===== config.mk =====
export PLATFORM = ihp-sg13g2
export DESIGN_NAME = sap_controller
export DESIGN_NICKNAME = d
export VERILOG_FILES = /design/src/rtl/sap_pkg.sv /design/src/rtl/sap_tstate_counter.sv /design/src/rtl/sap_controller.sv
export SDC_FILE = /design/constraint.sdc
export NUM_CORES = 1
export LEC_CHECK = 0
export ABC_CLOCK_PERIOD_IN_PS = 1300
export BUFFER_PORTS_ARGS = -buffer_cell sg13g2_buf_4
export CAP_MARGIN = 20
export CORE_AREA = 24 24 87 90
export DETAILED_ROUTE_END_ITERATION = 8
export DIE_AREA = 0 0 111 114
export SYNTH_ARGS = -nofsm -noshare
export SYNTH_HDL_FRONTEND = slang
export SYNTH_SLANG_ARGS = --single-unit

===== constraint.sdc =====
create_clock -name clk -period 1.3 [get_ports clk]
set_clock_uncertainty 0.2 [all_clocks]
set_input_delay 0.26 -clock clk [delete_from_list [all_inputs] [get_ports clk]]
set_output_delay 0.26 -clock clk [all_outputs]
set_load 0.05 [all_outputs]

===== src/rtl/sap_pkg.sv =====
// Shared encodings for the SAP datapath: bus-source selects, opcodes,
// sequencer states and the bundle of control strobes.
package sap_pkg;

  localparam logic [2:0] SEL_PC  = 3'd0;
  localparam logic [2:0] SEL_IR  = 3'd1;
  localparam logic [2:0] SEL_ACC = 3'd2;
  localparam logic [2:0] SEL_ALU = 3'd3;
  localparam logic [2:0] SEL_MEM = 3'd4;

  localparam logic [3:0] OP_LDA = 4'b0000;
  localparam logic [3:0] OP_ADD = 4'b0001;
  localparam logic [3:0] OP_SUB = 4'b0010;
  localparam logic [3:0] OP_JMP = 4'b0011;
  localparam logic [3:0] OP_OUT = 4'b1110;
  localparam logic [3:0] OP_HLT = 4'b1111;

  typedef enum logic [2:0] {
    TS_IDLE = 3'd0,
    TS_T1   = 3'd1,
    TS_T2   = 3'd2,
    TS_T3   = 3'd3,
    TS_T4   = 3'd4,
    TS_T5   = 3'd5,
    TS_T6   = 3'd6,
    TS_HALT = 3'd7
  } tstate_e;

  typedef struct packed {
    logic [2:0] bus_sel;
    logic       mar_load;
    logic       pc_inc;
    logic       pc_load;
    logic       ir_load;
    logic       acc_load;
    logic       b_load;
    logic       alu_sub;
    logic       out_load;
    logic       instr_done;
    logic       halted;
  } ctrl_t;

endpackage


===== src/rtl/sap_tstate_counter.sv =====
// Six-phase fetch/execute sequencer state. Owns IDLE/T1..T6/HALT and the
// run / halt decisions; HALT is left only through reset.
module sap_tstate_counter
  import sap_pkg::*;
(
  input  logic    clk,
  input  logic    rst_n,
  input  logic    run,
  input  logic    is_hlt,
  output tstate_e t_state
);

  tstate_e state_q, state_d;

  always_ff @(posedge clk or negedge rst_n) begin
    if (!rst_n) state_q <= TS_IDLE;
    else        state_q <= state_d;
  end

  always_comb begin
    state_d = state_q;
    case (state_q)
      TS_IDLE: if (run) state_d = TS_T1;
      TS_T1:   state_d = TS_T2;
      TS_T2:   state_d = TS_T3;
      TS_T3:   state_d = TS_T4;
      TS_T4:   state_d = is_hlt ? TS_HALT : TS_T5;
      TS_T5:   state_d = TS_T6;
      // run is only looked at here, so the running instruction always completes
      TS_T6:   state_d = run ? TS_T1 : TS_IDLE;
      TS_HALT: state_d = TS_HALT;
      default: state_d = TS_IDLE;
    endcase
  end

  assign t_state = state_q;

endmodule


===== src/rtl/sap_controller.sv =====
// SAP control sequencer: decodes the registered T-state and IR opcode into
// the bus-source select and per-register load/increment strobes.
module sap_controller
  import sap_pkg::*;
(
  input  logic       clk,
  input  logic       rst_n,
  input  logic       run,
  input  logic [3:0] opcode,
  output logic [2:0] bus_sel,
  output logic       mar_load,
  output logic       pc_inc,
  output logic       pc_load,
  output logic       ir_load,
  output logic       acc_load,
  output logic       b_load,
  output logic       alu_sub,
  output logic       out_load,
  output logic       instr_done,
  output logic       halted,
  output logic [2:0] t_state
);

  tstate_e ts;
  ctrl_t   c;
  logic    is_hlt;

  assign is_hlt = (opcode == OP_HLT);

  sap_tstate_counter u_tstate (
    .clk     (clk),
    .rst_n   (rst_n),
    .run     (run),
    .is_hlt  (is_hlt),
    .t_state (ts)
  );

  always_comb begin
    c         = '0;
    c.bus_sel = SEL_MEM;
    case (ts)
      TS_T1: begin c.bus_sel = SEL_PC;  c.mar_load = 1'b1; end
      TS_T2: c.pc_inc = 1'b1;
      TS_T3: begin c.bus_sel = SEL_MEM; c.ir_load = 1'b1; end
      TS_T4: begin
        case (opcode)
          OP_LDA, OP_ADD, OP_SUB: begin c.bus_sel = SEL_IR;  c.mar_load = 1'b1; end
          OP_JMP:                 begin c.bus_sel = SEL_IR;  c.pc_load  = 1'b1; end
          OP_OUT:                 begin c.bus_sel = SEL_ACC; c.out_load = 1'b1; end
          default: ;
        endcase
      end
      TS_T5: begin
        case (opcode)
          OP_LDA: c.acc_load = 1'b1;
          OP_ADD: c.b_load   = 1'b1;
          OP_SUB: begin c.b_load = 1'b1; c.alu_sub = 1'b1; end
          default: ;
        endcase
      end
      TS_T6: begin
        c.instr_done = 1'b1;
        if (opcode == OP_ADD || opcode == OP_SUB) begin
          c.bus_sel  = SEL_ALU;
          c.acc_load = 1'b1;
          c.alu_sub  = (opcode == OP_SUB);
        end
      end
      TS_HALT: c.halted = 1'b1;
      default: ;
    endcase
  end

  assign bus_sel    = c.bus_sel;
  assign mar_load   = c.mar_load;
  assign pc_inc     = c.pc_inc;
  assign pc_load    = c.pc_load;
  assign ir_load    = c.ir_load;
  assign acc_load   = c.acc_load;
  assign b_load     = c.b_load;
  assign alu_sub    = c.alu_sub;
  assign out_load   = c.out_load;
  assign instr_done = c.instr_done;
  assign halted     = c.halted;
  assign t_state    = ts;

endmodule


==> impl_metrics.tcl, run 1 <==
set metrics [dict create \
    outcome "finished, violations left" \
    violated_checks "setup timing" \
    port_buffers 22 \
    groute.usage.overall_pct 2.42 \
    grt_setup_unrepaired "yes" \
    grt_first_pass_wirelength_um 3220 \
    hp-class "input pin to async pin" \
    antennaDiodeCount 0 \
    syn-mean-instance-area_um2 12.3 \
    start_util_pct 16.5 \
    clk_latency_ns 0.14 \
    nature_of_the_critical_path_startpoint "register" \
    timing.final.crit_share_pct 102 \
    layout.cells.most_common_list "sg13g2_buf_1, sg13g2_buf_4, sg13g2_buf_8" \
    timing.final.max_slew_violations 0 \
    grt_max_degree 8 \
    synth_ff_type "sg13g2_dfrbpq_1" \
    ios 23 \
    layout.cell_area.non_filler_um2 1290 \
    n_tap_cell 0 \
    setup.worst_path.end_class "primary output" \
    avgRoutedWirePerCell_um 22.4 \
    drtAntennaViolNets 0 \
    drt_iter0_markers 44 \
    design.core.area_um2 3800 \
    final_nets 107 \
    clock_tree_from_tritoncts "built" \
    post_cts_clock_slew_at_the_launch_and_capture_registers_of_the_worst_setup_and_hold_paths_ns 0.03 \
    dp_slack_ns -0.0277 \
    gr-total-overflow 0 \
    postSynthNetCount 58 \
    die_h_um 114 \
    number_of_buffers_created_by_cts 3 \
    largest_reg_flops 3 \
    htree_levels 1 \
    finalWirelength_um 2220 \
    fraction_of_layout_instances_using_a_drive_strength_above_1_pct 51.5 \
    worst_r2r_path_depth 7 \
    max_cap_violations 0 \
    synth_seq_area_share_pct 23.4 \
    tightestPinTransition_ns 0.138 \
    synth-seq-cells 3 \
    cts_max_path_buffers 2 \
    drv_fanout 0 \
    synth_warnings 1 \
    vias 484 \
    timing_hold_violations_final 0 \
    detailed_place_hpwl_um 1770 \
    worstPathMaxFanout 7 \
    synth_area_um2 628 \
    cp_data_required_time_ns 0.84 \
    totalNegativeSetupSlack_ns -0.0329 \
    vdd.ir_drop.worst_mv 9.34 \
    max_freq_mhz 752 \
    detail_route.vias_per_cell 4.89 \
    synthesis.instances 51 \
    residual_drc 0 \
    period_needed_ns 1.33 \
    timing.critical_path.arrival_ns 0.87 \
    drtPass1Iterations 4 \
    via_count_of_the_first_global_routing_pass 502 \
    die_area_um2 12700 \
    power_density_nw_per_um2 931 \
    final_common_cell "sg13g2_buf_1" \
    clockRootBuffer "sg13g2_buf_2" \
    p_leak_uw 0.165 \
    final_core_area_utilization_pct 33.9 \
    hold_ws_ns 0.0995 \
    yosys.cell_types.count 22 \
    final_setup_violating_endpoints 2 \
    timing.setup.critical_path_class "register to primary output" \
    cts.sinks 3 \
    syn2layout_area_growth_pct 105 \
    num_rows 16 \
    die_extent_in_x_um 111 \
    routabilityCongestion 0.509 \
    setup_slack_ns -0.0300 \
    grt_antenna_before_repair 0 \
    post_dp_cell_area_um2 1050 \
    relSlewSlack_pct 94.5 \
    n_fill_cell 267 \
]
-- path summary, 6_finish.rpt --
check	to	slack [ns]	from
max	bus_sel[2]	-0.03	u_tstate.t_state[1]
min	u_tstate.t_state[0]	0.1	rst_n
max reg2reg	u_tstate.t_state[1]	0.08	u_tstate.t_state[1]
min reg2reg	u_tstate.t_state[2]	0.24	u_tstate.t_state[0]
max in group asynchronous	u_tstate.t_state[1]	0.78	rst_n
min in group clk	u_tstate.t_state[0]	0.15	run
-- worst max-delay path, stage by stage, from the launching register on --
cell	delay (ns)
sg13g2_dfrbpq_2	0.21
sg13g2_nand3b_1	0.11
sg13g2_o21ai_1	0.07
sg13g2_a221oi_1	0.17
sg13g2_buf_4	0.17
-- stage by stage --
| stage | instances | power [uW] |
|---|---|---|
| finish | 99 | 1200 |
| floorplan | 51 | 715 |
| CTS | 97 | 1110 |
| detailed placement | 86 | 950 |
| global route | 99 | 1280 |
| global placement | 86 | 943 |
-- cell families (layout without fill, tap and decap cells) --
kind of cell    Yosys count  count (layout)  share of synthesized area, %
xor+xnor                  3               3                          6.94
flops                     3               3                          23.4
buf+inv                   4              52                          6.94
simple gates             32              32                          47.4
compound gates            9               9                          15.3
-- power breakdown --
group | internal [uW] | total [uW] | switching (uW)
Sequential | 202 | 243 | 41.1
Clock | 47.3 | 79.5 | 32.0
Combinational | 403 | 879 | 476
Total | 652 | 1200 | 549
-- layer usage --
metal,vias to the layer above,track usage (%),wire [um]
Metal1,271,-,-
Metal2,202,6.13,1100
Metal3,11,3.84,1080
Metal4,0,0,44
Metal5,-,0,0
-- cell type report --
| cell class | count | area [um^2] | area share [%] |
|---|---|---|---|
| inverter | 2 | 10.9 | 0.844 |
| timing repair buffer | 46 | 579 | 44.9 |
| clock inverter | 1 | 5.44 | 0.422 |
| sequential | 3 | 152 | 11.8 |
| multi-input combinational | 44 | 515 | 39.9 |
| clock buffer | 3 | 27.2 | 2.11 |
-- cells in the mapped netlist (all sizes together), types with 3 or more instances --
master	number	area, um^2
o21ai	4	36.3
nor3	3	27.2
nand2b	3	32.7
nand2	5	36.3
nor2	7	50.8
and2	3	27.2
nor2b	4	36.3
dfrbpq	3	147
-- repair_timing --
| item | CTS | global route |
|---|---|---|
| resized for setup | 9 | 16 |
| hold buffers | 0 | 0 |
| gates cloned | 0 | 0 |
| pin swaps | 6 | 3 |
| setup endpoints to repair | 10 | 13 |
| setup buffers | 8 | 3 |
(Power assumes the default switching activity.)
==> run 2, diff against run 1 <==
- SYNTH_HIERARCHICAL: not set -> 1
==> impl_metrics.tcl, run 2 <==
set metrics [dict create \
    outcome "completed" \
    routabilityCongestion 0.526 \
    grt_max_degree 9 \
    detail_route.wirelength.metal2_um 1310 \
    groute.usage.overall_pct 2.45 \
    cts.sinks 3 \
    period_needed_ns 1.29 \
    finalWirelength_um 2280 \
    post_synth_top_area_cell "sg13g2_dfrbpq_1" \
    timing_hold_violations_final 0 \
    ios 23 \
    timing.final.crit_share_pct 99.5 \
    num_rows 16 \
    drt_iter0_markers 30 \
    power_density_nw_per_um2 890 \
    timing.final.max_slew_violations 0 \
    largest_reg_flops 3 \
    cp_data_required_time_ns 0.84 \
    power.clock.fraction_pct 6.7 \
    worst_r2r_startpoint "u_tstate/t_state[0]" \
    detail_route.vias_per_cell 5.12 \
    syn-mean-instance-area_um2 12.1 \
    clock_tree_from_tritoncts "built" \
    fraction_of_layout_instances_using_a_drive_strength_above_1_pct 54.8 \
    sequential_power_share_pct 20.3 \
    metal4_length_um 16 \
    n_tap_cell 0 \
    start_util_pct 16.8 \
    metal3RoutedLength_um 943 \
    synth_area_um2 640 \
    antennaDiodeCount 0 \
    power.total_uw 1200 \
    drtPass1Iterations 2 \
    worstPathMaxFanout 4 \
    timing.setup.critical_path_class "register to primary output" \
    port_buffers 22 \
    timing.critical_path.arrival_ns 0.83 \
    avgRoutedWirePerCell_um 24.5 \
    hp-class "input pin to async pin" \
    syn2layout_area_growth_pct 111 \
    top_cells_by_area_in_the_synthesized_netlist "sg13g2_dfrbpq_1, sg13g2_nor2_1, sg13g2_nor2b_1" \
    vias 476 \
    vdd.ir_drop.worst_mv 14.1 \
    design.core.area_um2 3800 \
    post-synth-top-count-cell "sg13g2_nor2_1" \
    switching_power_uw 555 \
    final_nets 101 \
    clockRootBuffer "sg13g2_buf_2" \
    grt_antenna_before_repair 0 \
    cts_hold_buf 0 \
    tightestPinTransition_ns 0.165 \
    final_core_area_utilization_pct 35.6 \
    postSynthNetCount 60 \
    die_extent_in_x_um 111 \
    relSlewSlack_pct 93.4 \
    cts_max_path_buffers 2 \
    p_sw_share_pct 46.0 \
    p_leak_uw 0.166 \
    residual_drc 0 \
    synth_commonest_cells "sg13g2_nor2_1, sg13g2_nand2_1, sg13g2_nor2b_1" \
    post-synth-top-area-fraction_pct 22.9 \
    max_freq_mhz 773 \
    synth-seq-cells 3 \
    grt_first_pass_wirelength_um 3280 \
    drtAntennaViolNets 0 \
    post_cts_clock_slew_at_the_launch_and_capture_registers_of_the_worst_setup_and_hold_paths_ns 0.03 \
    clk_latency_ns 0.14 \
    via_count_of_the_first_global_routing_pass 477 \
    detailed_place_hpwl_um 1760 \
    r2r_end "u_tstate/t_state[0]" \
    synth_warnings 4 \
    internal-power_uw 650 \
    post_dp_cell_area_um2 1080 \
    yosys.cell_types.count 24 \
    n_fill_cell 257 \
    reg2reg_slack_ns 0.27 \
    die_area_um2 12700 \
    setup.worst_path.end_class "primary output" \
    share_comb_of_total_power_pct 72.9 \
    layout.cells.most_common_list "sg13g2_buf_4, sg13g2_buf_1, sg13g2_buf_8" \
    gr-total-overflow 0 \
    dp_slack_ns -0.0251 \
    grt_setup_unrepaired "yes" \
    synthesis.instances 53 \
    htree_levels 1 \
    worst_r2r_path_depth 5 \
    number_of_buffers_created_by_cts 3 \
    drv_fanout 0 \
    layout.cell_area.non_filler_um2 1350 \
    max_cap_violations 0 \
    setup_slack_ns 0.00615 \
    die_h_um 114 \
    synth_seq_area_share_pct 22.9 \
    final_setup_violating_endpoints 0 \
    nature_of_the_critical_path_startpoint "register" \
    synth_ff_type "sg13g2_dfrbpq_1" \
]
[run 2: critical path, stage by stage (launching register included)]
cell,delay (ns)
sg13g2_dfrbpq_2,0.21
sg13g2_nand2b_2,0.11
sg13g2_nor2_1,0.04
sg13g2_a221oi_1,0.16
sg13g2_buf_4,0.17
[run 2: cell type report]
type	count	area (um^2)	area share, %
Clock inverter	1	5.44	0.402
Sequential cell	3	152	11.3
Clock buffer	3	27.2	2.01
Multi-Input combinational cell	49	553	40.9
Timing Repair Buffer	37	615	45.4
[run 2: power groups by stage]
stage	clock (uW)	sequential, uW	combinational, uW
after global routing	90.5	248	939
final	81.3	245	879
after CTS	83.0	241	765
after global placement	0	247	728
after floorplan	0	339	393
after detailed placement	0	245	735
[run 2: cells by family after synthesis]
kind of cell | count (synthesis) | synth area share [%]
buffers and inverters | 1 | 2.27
AOI/OAI and AO/OA | 10 | 17.0
DFF | 3 | 22.9
and+or+nand+nor | 36 | 51.0
xor gates and xnor gates | 3 | 6.80
[run 2: repair_timing]
action,4_1_cts,5_1_grt
setup buffers,2,2
setup endpoints to repair,4,11
pin swaps,4,11
resized for setup,4,21
[run 2: stage by stage]
step | setup TNS, ns | hold WS (ns) | std cells
6_report | 0 | 0.0958 | 93
5_1_grt | -0.176 | 0.0834 | 93
4_1_cts | -0.00402 | 0.0938 | 91
3_5_place_dp | -0.0289 | 0.243 | 85
3_3_place_gp | -0.0117 | 0.243 | 85
2_1_floorplan | -0.269 | 0.157 | 53
[run 2: how the worst max path moves through the flow]
stage | startpoint | end | depth (start not counted)
3_5_place_dp | opcode[1] | bus_sel[1] | 5
5_1_grt | opcode[0] | bus_sel[1] | 5
4_1_cts | u_tstate/t_state[0] | bus_sel[2] | 4
2_1_floorplan | u_tstate/t_state[0] | bus_sel[2] | 3
3_3_place_gp | opcode[0] | bus_sel[2] | 5
6_report | u_tstate/t_state[0] | bus_sel[2] | 4
[run 2: routing by layer]
metal | global-route usage [%] | part of all wire, %
Metal3 | 3.41 | 41
Metal5 | 0 | 0
Metal4 | 0 | 0.70
Metal2 | 6.86 | 58
==> run 3, diff against run 2 <==
- CORE_AREA: 24 24 87 90 -> 18 18 81 84
- DIE_AREA: 0 0 111 114 -> 0 0 99 102
==> impl_metrics.tcl, run 3 (same netlist as run 2, synthesis figures left out) <==
set metrics [dict create \
    r2r_end "u_tstate/t_state[0]" \
    avgRoutedWirePerCell_um 21.4 \
    timing.setup.critical_path_class "register to primary output" \
    fraction_of_layout_instances_using_a_drive_strength_above_1_pct 57.0 \
    detailed_place_hpwl_um 1550 \
    post_cts_clock_slew_at_the_launch_and_capture_registers_of_the_worst_setup_and_hold_paths_ns 0.03 \
    via_count_of_the_first_global_routing_pass 465 \
    max_freq_mhz 781 \
    drv_fanout 0 \
    gr-total-overflow 0 \
    grt_max_degree 9 \
    grt_antenna_before_repair 0 \
    power_density_nw_per_um2 924 \
    drtAntennaViolNets 0 \
    clockRootBuffer "sg13g2_buf_2" \
    worstPathBufferInverterCount 1 \
    syn2layout_area_growth_pct 106 \
    antennaDiodeCount 0 \
    die_h_um 102 \
    number_of_buffers_created_by_cts 3 \
    residual_drc 0 \
    timing_hold_violations_final 0 \
    worstPathMaxFanout 4 \
    design.core.area_um2 4010 \
    relSlewSlack_pct 94.2 \
    nature_of_the_critical_path_startpoint "register" \
    grt_setup_unrepaired "yes" \
    clk_latency_ns 0.14 \
    vdd.ir_drop.worst_mv 3.99 \
    grt_first_pass_wirelength_um 2950 \
    metal3RoutedLength_um 818 \
    die_extent_in_x_um 99 \
    worst_r2r_path_depth 5 \
    cts.sinks 3 \
    worst_r2r_startpoint "u_tstate/t_state[1]" \
    period_needed_ns 1.28 \
    groute.usage.overall_pct 2.72 \
    power.total_uw 1220 \
    final_setup_violating_endpoints 0 \
    start_util_pct 16.0 \
    timing.critical_path.arrival_ns 0.82 \
    outcome "completed" \
    n_tap_cell 0 \
    tightestPinTransition_ns 0.147 \
    htree_levels 1 \
    cp_slowest_stage_delay_ns 0.21 \
    timing.final.max_slew_violations 0 \
    p_leak_uw 0.182 \
    drt_iter0_markers 45 \
    vias 468 \
    cp_data_required_time_ns 0.84 \
    reg2reg_slack_ns 0.22 \
    hp-class "input pin to async pin" \
    routabilityCongestion 0.481 \
    largest_reg_flops 3 \
    port_buffers 22 \
    die_area_um2 10100 \
    worst_setup_path_startpoint "u_tstate/t_state[0]" \
    final_nets 101 \
    ios 23 \
    metal4_length_um 15 \
    timing.final.crit_share_pct 98.4 \
    finalWirelength_um 1990 \
    cp_slowest_cell "sg13g2_dfrbpq_2" \
    detail_route.vias_per_cell 5.03 \
    max_cap_violations 0 \
    path_delay_family "flip-flops" \
    detail_route.wirelength.metal2_um 1160 \
    cp_cell_sequence "nand2b_2 > nor2_2 > a221oi_1 > buf_4" \
    cts_max_path_buffers 2 \
    clock_tree_from_tritoncts "built" \
    drtPass1Iterations 4 \
    hold_ws_ns 0.104 \
    setup.worst_path.end_class "primary output" \
    num_rows 17 \
    layout.cells.most_common_list "sg13g2_buf_8, sg13g2_buf_4, sg13g2_buf_1" \
]
run 3: cell types whose count changed in the layout (fill, tap and decap cells not counted), moves of 2 or more:
cell	previous run	this run
sg13g2_buf_8	9	13
sg13g2_buf_16	3	0
sg13g2_buf_1	11	9
sg13g2_buf_4	11	13
sg13g2_nor2_1	7	5
sg13g2_nor2_2	2	4
run 3: repair_timing:
| item | CTS | global route |
|---|---|---|
| gates resized for setup | 4 | 18 |
| hold buffers | 0 | 0 |
| endpoints found under the setup margin | 5 | 12 |
| pin swaps | 2 | 7 |
| setup buffers | 3 | 2 |
run 3: worst max path at each step:
stage                            end  depth (start not counted)
after floorplan           bus_sel[2]                          3
after global placement        b_load                          5
after detailed placement  bus_sel[1]                          5
after CTS                 bus_sel[2]                          4
after global routing      bus_sel[2]                          5
final                     bus_sel[2]                          4
run 3: metrics by stage:
stage / area, um^2 / instances / setup TNS [ns] / setup WS (ns) / utilization (%)
global route: 1320 / 93 / -0.217 / -0.0537 / 32.9
global placement: 1090 / 84 / -0.00835 / -0.00467 / 27.1
floorplan: 693 / 53 / -0.269 / -0.225 / -
detailed placement: 1090 / 84 / -0.0156 / -0.00820 / 27.1
finish: 1320 / 93 / 0 / 0.0204 / 32.9
CTS: 1180 / 91 / -0.0245 / -0.0176 / 29.5
run 3: worst register-to-register path, stage delays in order (launching register included):
cell and delay, ns:
sg13g2_dfrbpq_2 0.23, sg13g2_buf_2 0.15, sg13g2_buf_1 0.14, sg13g2_nand2b_2 0.07
sg13g2_nor2b_1 0.08, sg13g2_o21ai_1 0.07
run 3: per-layer routing:
layer | track usage [%] | vias to the layer above | share of wire, %
Metal5 | 0 | - | 0
Metal4 | 0 | 0 | 0.75
Metal3 | 4.09 | 4 | 41
Metal2 | 7.10 | 199 | 58
Metal1 | - | 265 | -
run 3: area by class of cell:
| type | instances | area, um^2 |
|---|---|---|
| Clock buffer | 3 | 27.2 |
| Clock inverter | 1 | 5.44 |
| Fill cell | 267 | 2690 |
| Multi-Input combinational cell | 49 | 553 |
| Sequential cell | 3 | 152 |
| Timing Repair Buffer | 37 | 579 |
run 3: power by group:
group	internal [uW]	switching, uW
clock network	47.3	31.3
registers	201	48.4
logic	415	474
